--- config.mk ---
export PLATFORM = ihp-sg13g2
export DESIGN_NAME = booth_ctrl
export DESIGN_NICKNAME = d
export VERILOG_FILES = /design/src/rtl/alu_pkg.sv /design/src/rtl/iter_cnt.sv /design/src/rtl/booth_ctrl.sv
export SDC_FILE = /design/constraint.sdc
export NUM_CORES = 1
export LEC_CHECK = 0
export BUFFER_PORTS_ARGS = -buffer_cell sg13g2_buf_2
export CORE_AREA = 35 35 98 101
export DETAILED_ROUTE_END_ITERATION = 10
export DIE_AREA = 0 0 133 136
export MAX_ROUTING_LAYER = Metal4
export PLACE_DENSITY = 0.54
export SKIP_LAST_GASP = 1
export SYNTH_ARGS = -nofsm -noshare
export SYNTH_HDL_FRONTEND = slang
export SYNTH_HIERARCHICAL = 1
export SYNTH_SLANG_ARGS = --single-unit
--- constraint.sdc ---
create_clock -name clk -period 1.3 [get_ports clk]
set_input_delay 0 -clock clk [delete_from_list [all_inputs] [get_ports clk]]
set_output_delay 0 -clock clk [all_outputs]
set_load 0.005 [all_outputs]
--- src/rtl/alu_pkg.sv ---
// Shared encodings for the Booth multiply / restoring divide controller.
package alu_pkg;

  typedef enum logic [3:0] {
    StIdle,
    StLdM,
    StLdQ,
    StMulAdd,
    StMulShr,
    StDivShl,
    StDivSub,
    StDivFix,
    StOutA,
    StOutQ
  } state_e;

  typedef enum logic {
    OpMul = 1'b0,
    OpDiv = 1'b1
  } op_e;

  typedef enum logic {
    SelA = 1'b0,
    SelQ = 1'b1
  } out_sel_e;

  typedef enum logic {
    AdderAdd = 1'b0,
    AdderSub = 1'b1
  } adder_e;

endpackage

--- src/rtl/iter_cnt.sv ---
// Iteration counter: clear, increment, and a flag on the final iteration (count == WIDTH-1).
module iter_cnt #(
  parameter int unsigned WIDTH = 8
) (
  input  logic clk,
  input  logic reset,
  input  logic i_clr,
  input  logic i_inc,
  output logic o_last
);

  localparam int unsigned CntW = $clog2(WIDTH);

  logic [CntW-1:0] r_count;

  always_ff @(posedge clk or negedge reset) begin
    if (!reset) begin
      r_count <= '0;
    end else if (i_clr) begin
      r_count <= '0;
    end else if (i_inc) begin
      r_count <= r_count + 1'b1;
    end
  end

  assign o_last = (r_count == CntW'(WIDTH - 1));

endmodule

--- src/rtl/booth_ctrl.sv ---
// Control FSM for a shared-datapath Booth radix-2 signed multiplier and unsigned restoring
// divider. Sequences operand loads, WIDTH iterations and the two-beat (A then Q) result handshake.
module booth_ctrl
  import alu_pkg::*;
#(
  parameter int unsigned WIDTH = 8
) (
  input  logic       clk,
  input  logic       reset,
  input  logic       start,
  input  logic       op,
  input  logic       in_valid,
  output logic       in_ready,
  input  logic [1:0] booth_bits,
  input  logic       a_msb,
  input  logic       m_zero,
  output logic       load_m,
  output logic       load_q,
  output logic       load_a,
  output logic       clr_a,
  output logic       add_sub,
  output logic       shr,
  output logic       shl,
  output logic       q0_set,
  output logic       out_valid,
  input  logic       out_ready,
  output logic       out_sel,
  output logic       busy,
  output logic       err
);

  state_e r_state;
  state_e w_state_d;
  op_e    r_op;
  logic   r_err;
  logic   w_cnt_clr;
  logic   w_cnt_inc;
  logic   w_cnt_last;
  logic   w_start_op;
  logic   w_div_zero;

  iter_cnt #(
    .WIDTH(WIDTH)
  ) u_iter_cnt (
    .clk   (clk),
    .reset (reset),
    .i_clr (w_cnt_clr),
    .i_inc (w_cnt_inc),
    .o_last(w_cnt_last)
  );

  assign w_start_op = (r_state == StIdle) && start;
  // Divide by zero is known once M is loaded; skip straight to returning A=0, Q=dividend.
  assign w_div_zero = (r_state == StLdQ) && in_valid && (r_op == OpDiv) && m_zero;

  always_ff @(posedge clk or negedge reset) begin
    if (!reset) begin
      r_state <= StIdle;
      r_op    <= OpMul;
      r_err   <= 1'b0;
    end else begin
      r_state <= w_state_d;
      if (w_start_op) begin
        r_op  <= op_e'(op);
        r_err <= 1'b0;
      end else if (w_div_zero) begin
        r_err <= 1'b1;
      end
    end
  end

  assign err       = r_err;
  assign busy      = (r_state != StIdle);
  assign w_cnt_clr = (r_state == StLdQ);

  always_comb begin
    w_state_d = r_state;
    in_ready  = 1'b0;
    load_m    = 1'b0;
    load_q    = 1'b0;
    load_a    = 1'b0;
    clr_a     = 1'b0;
    add_sub   = AdderAdd;
    shr       = 1'b0;
    shl       = 1'b0;
    q0_set    = 1'b0;
    out_valid = 1'b0;
    out_sel   = SelA;
    w_cnt_inc = 1'b0;

    unique case (r_state)
      StIdle: begin
        if (start) w_state_d = StLdM;
      end
      StLdM: begin
        in_ready = 1'b1;
        if (in_valid) begin
          load_m    = 1'b1;
          w_state_d = StLdQ;
        end
      end
      StLdQ: begin
        in_ready = 1'b1;
        if (in_valid) begin
          load_q = 1'b1;
          clr_a  = 1'b1;
          if (w_div_zero)         w_state_d = StOutA;
          else if (r_op == OpMul) w_state_d = StMulAdd;
          else                    w_state_d = StDivShl;
        end
      end
      StMulAdd: begin
        case (booth_bits)
          2'b01: begin
            load_a  = 1'b1;
            add_sub = AdderAdd;
          end
          2'b10: begin
            load_a  = 1'b1;
            add_sub = AdderSub;
          end
          default: ;
        endcase
        w_state_d = StMulShr;
      end
      StMulShr: begin
        shr = 1'b1;
        if (w_cnt_last) begin
          w_state_d = StOutA;
        end else begin
          w_cnt_inc = 1'b1;
          w_state_d = StMulAdd;
        end
      end
      StDivShl: begin
        shl       = 1'b1;
        w_state_d = StDivSub;
      end
      StDivSub: begin
        load_a    = 1'b1;
        add_sub   = AdderSub;
        w_state_d = StDivFix;
      end
      StDivFix: begin
        // Negative trial remainder: add M back; otherwise this quotient bit is 1.
        if (a_msb) begin
          load_a  = 1'b1;
          add_sub = AdderAdd;
        end else begin
          q0_set = 1'b1;
        end
        if (w_cnt_last) begin
          w_state_d = StOutA;
        end else begin
          w_cnt_inc = 1'b1;
          w_state_d = StDivShl;
        end
      end
      StOutA: begin
        out_valid = 1'b1;
        out_sel   = SelA;
        if (out_ready) w_state_d = StOutQ;
      end
      StOutQ: begin
        out_valid = 1'b1;
        out_sel   = SelQ;
        if (out_ready) w_state_d = StIdle;
      end
      default: w_state_d = StIdle;
    endcase
  end

endmodule
==> impl_metrics.json, run 1 <==
{
  "power.total_w": 0.00148,
  "share_seq_of_total_power_pct": 40.5,
  "place_hpwl_um": 2750,
  "dieArea_um2": 18100,
  "wl_per_cell_um": 24.7,
  "port_buffers": 22,
  "tns_ns": 0,
  "synth_seq_cells": 9,
  "wl_metal2_um": 1860,
  "grt_antenna_before_repair": 0,
  "start_kind": "flop",
  "diodes": 0,
  "start_util_pct": 37.3,
  "fmax_mhz": 873,
  "synthesis.area_um2": 1420,
  "reg2reg_to": "r_state[1]$_DFFE_PN0P_",
  "vdd_drop_max_uv": 4890,
  "cp-startpoint": "r_state[0]$_DFFE_PN0P_",
  "cts_resized": 0,
  "final_antenna_net_count": 0,
  "drcViolationCount": 0,
  "cts_hold_buf": 0,
  "crit_path_end": "add_sub",
  "critPathArrivalTime_ns": 1.14,
  "grt_usage_pct": 3.29,
  "period_needed_ns": 1.14,
  "gr-total-overflow": 0,
  "seq_area_frac_synth_pct": 31.1,
  "clock_sinks": 9,
  "synth_cell_type_count": 28,
  "pwr-share-comb_pct": 52.1,
  "slowest_delay_ns": 0.28,
  "routed-via-count": 714,
  "status": "finished clean",
  "skew_ns": 0.00736,
  "path_class": "reg -> out",
  "drt-initial-drc-count": 33,
  "syn2layout_area_growth_pct": 12.0,
  "gp_congestion": 0.584,
  "clockBufferDepth": 2,
  "first_global_vias": 711,
  "reg2reg_depth": 5,
  "wl_metal3_um": 1320,
  "fillCellCount": 254,
  "avgViaCountPerCell": 5.53,
  "clockRootBuffer": "buf_2",
  "cts_made_buffers": 3,
  "hold_class": "in -> async",
  "ios": 23,
  "p_int_w": 0.000951,
  "setup_ws_ns": 0.155,
  "worstPathMaxFanout": 8,
  "p_switching_w": 0.000529,
  "postSynthCellCount": 104,
  "clk_latency_ns": 0.16,
  "r2r_setup_slack_ns": 0.24,
  "drv_fanout": 0,
  "fin_crit_sh_pct": 88.1,
  "synth_area_per_cell_um2": 13.6,
  "taps": 0,
  "cap_violations": 0,
  "cts_tree": "built",
  "drt_wl_total_um": 3190,
  "path_cells": "buf_1, buf_1, nor2b_1, nand3b_1, a21oi_1, buf_2",
  "drv_slew": 0,
  "first_pass_iters": 4,
  "cp-end-kind": "output pin",
  "cts.clk_slew.worst_paths_ns": 0.06,
  "htreeDepth": 1,
  "seqCellArea_um2": 441,
  "rsz0062_at_grt": "false",
  "timing.rr.start": "r_state[1]$_DFFE_PN0P_",
  "wl_metal4_um": 6,
  "power_leakage_nw": 141,
  "ys_warn_count": 4,
  "tightestPinTransition_ns": 0.211,
  "multi_input_area_um2": 824,
  "dieWidth_um": 133,
  "p_sw_share_pct": 35.8,
  "powerDensity_nw_per_um2": 933,
  "dp_slack_ns": 0.247,
  "drive_gt1_share_pct": 23.3,
  "postCtsSetupBuffers": 0,
  "die-height_um": 136,
  "grt_pass1_wl_um": 4590,
  "finalSetupViolations": 0,
  "cpMostUsedCell": "buf_1",
  "clockPowerShare_pct": 7.4,
  "hold_violations": 0,
  "slew-limit-headroom_pct": 91.6,
  "crit_required_ns": 1.30,
  "grt_max_degree": 9,
  "nets": 140,
  "row_count": 16,
  "cpMaxStageDelayCell": "dfrbpq_1",
  "core_um2": 3800,
  "synth_nets": 114
}
-- power by group through the flow --
stage / Clock, W / Sequential [W] / Combinational (W)
after floorplan: 0 / 0.000559 / 0.000676
after global placement: 0 / 0.000607 / 0.000782
after detailed placement: 0 / 0.000607 / 0.000777
after CTS: 0.000114 / 0.000600 / 0.000780
after global routing: 0.000126 / 0.000612 / 0.000851
final: 0.000110 / 0.000599 / 0.000771
-- sequential cells by signal, summed over array words and instances, names as in the netlist --
register / cells
u_iter_cnt/r_count: 3
err: 1
r_op: 1
r_state: 4
-- kinds of logic (layout without fill, tap and decap cells) --
| logic type | Yosys count | in the layout | synth area share (%) |
|---|---|---|---|
| mux | 4 | 4 | 5.12 |
| simple gates | 58 | 58 | 38.9 |
| flops | 9 | 9 | 31.1 |
| xor+xnor | 4 | 4 | 4.10 |
| compound gates | 14 | 14 | 9.98 |
| buf+inv | 15 | 40 | 10.8 |
-- routing by layer --
| layer | up-vias | track usage, % | part of all wire, % |
|---|---|---|---|
| Metal2 | 304 | 5.78 | 58 |
| Metal1 | 406 | - | - |
| Metal4 | 0 | 0 | 0.19 |
| Metal3 | 4 | 3.91 | 41 |
| Metal5 | - | - | 0 |
-- critical path: cells and delay by family, from the launching register on --
| kind | cells | cell delay, ns |
|---|---|---|
| simple gates | 2 | 0.23 |
| flops | 1 | 0.28 |
| buf+inv | 3 | 0.41 |
| compound gates | 1 | 0.08 |
-- cell usage in the layout (no fill, tap or decap) --
master     n
and3_1     1
dfrbpq_1   9
a21oi_1    6
nor2b_1    6
xnor2_1    1
nor2_1    12
and4_1     1
and2_1     4
nand3b_1   2
buf_2     25
nand3_1    4
nand4_1    3
a21o_1     1
a22oi_1    3
xor2_1     3
nand2b_2   1
mux2_1     4
nand2b_1   7
or2_1      2
a221oi_1   1
nor3_1     6
buf_1      8
nand2_1    5
inv_1      7
nor3_2     4
o21ai_1    3
-- worst min path at each step --
stage / cells past startpoint / slack, ns / to / start
detailed placement: 3 / 0.17 / q0_set / a_msb
floorplan: 1 / 0.03 / q0_set / a_msb
global placement: 3 / 0.17 / q0_set / a_msb
global route: 1 / 0.0008 / err$_DFFE_PN0P_ / reset
CTS: 1 / 0.01 / err$_DFFE_PN0P_ / reset
finish: 1 / 0.01 / err$_DFFE_PN0P_ / reset
-- cells in the mapped netlist (all sizes together) --
cell type / count / area, µm²
nor3: 10 / 120
and3: 1 / 12.7
o21ai: 3 / 27.2
nand4: 3 / 32.7
a21oi: 6 / 54.4
a22oi: 3 / 32.5
inv: 6 / 32.7
or2: 2 / 18.1
nand2b: 8 / 78.0
nor2b: 6 / 54.4
mux2: 4 / 72.6
nand3b: 2 / 25.4
nand2: 5 / 36.3
buf: 9 / 120
dfrbpq: 9 / 441
xor2: 3 / 43.5
and4: 1 / 14.5
nand3: 4 / 36.3
nor2: 12 / 87.1
a221oi: 1 / 14.5
and2: 4 / 36.3
a21o: 1 / 12.7
xnor2: 1 / 14.5
-- metrics by stage --
step	hold slack (ns)	cells	util, %	area [µm²]
after floorplan	0.0272	104	-	1420
after detailed placement	0.166	125	40.9	1550
after global placement	0.169	125	40.9	1550
after CTS	0.0106	129	41.7	1590
after global routing	0.000838	129	41.7	1590
final	0.0136	129	41.7	1590
-- area by class of cell --
class	count	share of cell area [%]
clock buffer	3	1.71
clock inverter	1	0.343
inverter	6	2.06
multi-input combinational	80	51.9
sequential	9	27.8
timing repair buffer	30	16.2
Power figures use the tool's default switching activity.
==> run 2: changes to the inputs <==
--- a/config.mk
+++ b/config.mk
@@ -9,8 +9,9 @@
 export CORE_AREA = 35 35 98 101
 export DETAILED_ROUTE_END_ITERATION = 10
 export DIE_AREA = 0 0 133 136
+export HOLD_SLACK_MARGIN = 0.15
 export MAX_ROUTING_LAYER = Metal4
-export PLACE_DENSITY = 0.54
+export PLACE_DENSITY = 0.56
 export SKIP_LAST_GASP = 1
 export SYNTH_ARGS = -nofsm -noshare
 export SYNTH_HDL_FRONTEND = slang
==> constraint.sdc (replaced) <==
create_clock -name clk -period 1 [get_ports clk]
set_input_delay 0 -clock clk [delete_from_list [all_inputs] [get_ports clk]]
set_output_delay 0 -clock clk [all_outputs]
set_load 0.005 [all_outputs]
==> run 2 against run 1 <==
Sequential power increased by 27%; clock power increased by 25%; register-to-register slack got worse by 0.19 ns; global-route usage increased by 0.28 points; critical path type unchanged; largest cell class unchanged; largest power group unchanged; highest routed layer unchanged.
==> impl_metrics.json, run 2 (synthesized netlist as in run 1, its figures left out) <==
{
  "final_common_cell": "buf_2",
  "skew_ns": 0.000148,
  "cts.clk_slew.worst_paths_ns": 0.05,
  "timing.rr.start": "u_iter_cnt/r_count[1]$_DFFE_PN0P_",
  "gr-max-usage-layer": "Metal2",
  "path_cells": "buf_4, buf_2, nor2b_2, nand3b_1, a21oi_1, buf_2",
  "largest-register": "r_state",
  "largest_reg_flops": 4,
  "powerDensity_nw_per_um2": 1190,
  "cpMostUsedCell": "buf_2",
  "vdd_drop_max_uv": 11400,
  "fmax_mhz": 1050,
  "status": "finished clean",
  "dieArea_um2": 18100,
  "clockRootBuffer": "buf_2",
  "stdcell_count": 147,
  "path_delay_family": "buffers and inverters",
  "setup_ws_ns": 0.0492,
  "critPathArrivalTime_ns": 0.95,
  "dieWidth_um": 133,
  "dp.cells": 136,
  "clockBufferDepth": 2,
  "grt_usage_pct": 3.58,
  "final_antenna_net_count": 0,
  "place_hpwl_um": 2880,
  "drv_slew": 0,
  "taps": 0,
  "cp_num_buf_inv": 3,
  "drcViolationCount": 0,
  "r2r_setup_slack_ns": 0.05,
  "reg2reg_to": "u_iter_cnt/r_count[2]$_DFFE_PN0P_",
  "grt_pass1_wl_um": 5240,
  "cts_tree": "built",
  "crit_required_ns": 1.00,
  "rsz0062_at_grt": "true",
  "tightestPinTransition_ns": 0.199,
  "start_kind": "flop",
  "layout_common_cells": "buf_2 (30), buf_1 (13), nor2_1 (11)",
  "grtUsagemetal4_pct": 0,
  "period_needed_ns": 0.951,
  "cp.depth": 6,
  "worstPathMaxFanout": 8,
  "hold_class": "in -> out",
  "dp_slack_ns": 0.00559,
  "drv_fanout": 0,
  "top_regs": "r_state x4, u_iter_cnt/r_count x3",
  "wl_per_cell_um": 23.5,
  "avgViaCountPerCell": 5.59,
  "cts_made_buffers": 3,
  "grtUsagemetal3_pct": 4.34,
  "drt-initial-drc-count": 42,
  "cp-end-kind": "output pin",
  "slowest_delay_ns": 0.21,
  "routed-via-count": 822,
  "power_leakage_nw": 133,
  "metal2_usage_pct": 6.16,
  "nets": 158,
  "start_util_pct": 37.3,
  "row_count": 16,
  "first_pass_iters": 4,
  "first_global_vias": 824,
  "grt_max_degree": 9,
  "hold_violations": 0,
  "clock_sinks": 9,
  "die-height_um": 136,
  "cap_violations": 0,
  "grt_antenna_before_repair": 0,
  "gr-total-overflow": 0,
  "clk_latency_ns": 0.15,
  "cpMaxStageDelayCell": "dfrbpq_2",
  "slew-limit-headroom_pct": 92.1,
  "htreeDepth": 1,
  "core_um2": 3800,
  "drive_gt1_share_pct": 32.0,
  "diodes": 0,
  "port_buffers": 22,
  "finalSetupViolations": 0,
  "reg2reg_depth": 6,
  "crit_path_end": "add_sub",
  "syn2layout_area_growth_pct": 29.3,
  "path_class": "reg -> out",
  "cp-startpoint": "r_state[0]$_DFFE_PN0P_",
  "fin_crit_sh_pct": 95.1,
  "drt_wl_total_um": 3460,
  "ios": 23,
  "gp_congestion": 0.611
}
run 2: cell count changes in the layout (fill, tap and decap cells not counted), sizes merged:
cell / before / now
buf: 33 / 46
dlygate4sd3: 0 / 5
run 2: layout make-up:
cell class / count / area [µm²]
repair buffers: 48 / 474
multi-input cells: 80 / 846
flip-flops and latches: 9 / 446
inverters: 6 / 34.5
clock buffers: 3 / 27.2
fillers: 234 / 1970
clock inverters: 1 / 5.44
run 2: where the power goes:
group | total [W] | internal [W] | switching, W
Combinational | 0.00128 | 0.000653 | 0.000629
Sequential | 0.000760 | 0.000692 | 0.0000686
Clock | 0.000137 | 0.0000625 | 0.0000744
Total | 0.00218 | 0.00141 | 0.000772
run 2: worst min path at each step:
| stage | startpoint | end | slack [ns] | depth (start not counted) |
|---|---|---|---|---|
| floorplan | a_msb | q0_set | 0.03 | 1 |
| global placement | a_msb | q0_set | 0.17 | 3 |
| detailed placement | a_msb | q0_set | 0.17 | 3 |
| CTS | a_msb | q0_set | 0.17 | 3 |
| global route | a_msb | q0_set | 0.18 | 3 |
| finish | a_msb | q0_set | 0.16 | 3 |
run 2: worst register-to-register path, stage delays in order, from the launching register on:
cell	delay (ns)
dfrbpq_1	0.20
and3_2	0.12
inv_2	0.05
and4_1	0.17
nand3_1	0.11
xor2_1	0.11
nor2_1	0.06
run 2: what timing repair did:
action | 4_1_cts | 5_1_grt
setup buffers | 0 | 2
endpoints found under the hold margin | 5 | 0
gates resized for setup | 6 | 10
setup endpoints to repair | 4 | 12
hold buffers | 5 | 0
run 2: metal layers:
layer | vias to the layer above | wire, µm | share of wire, %
Metal1 | 440 | - | -
Metal2 | 377 | 1830 | 53
Metal3 | 5 | 1600 | 46
Metal4 | 0 | 23 | 0.67
Metal5 | - | 0 | 0
run 2: through the flow:
| stage | hold WS [ns] | cell area (µm²) | power (W) | setup TNS, ns | util, % |
|---|---|---|---|---|---|
| final | 0.165 | 1830 | 0.00218 | 0 | 48.2 |
| after global placement | 0.167 | 1650 | 0.00193 | -0.00337 | 43.5 |
| after floorplan | 0.0272 | 1420 | 0.00161 | 0 | - |
| after detailed placement | 0.171 | 1650 | 0.00193 | 0 | 43.5 |
| after CTS | 0.171 | 1790 | 0.00212 | -0.0177 | 46.9 |
| after global routing | 0.176 | 1830 | 0.00232 | -0.0655 | 48.2 |
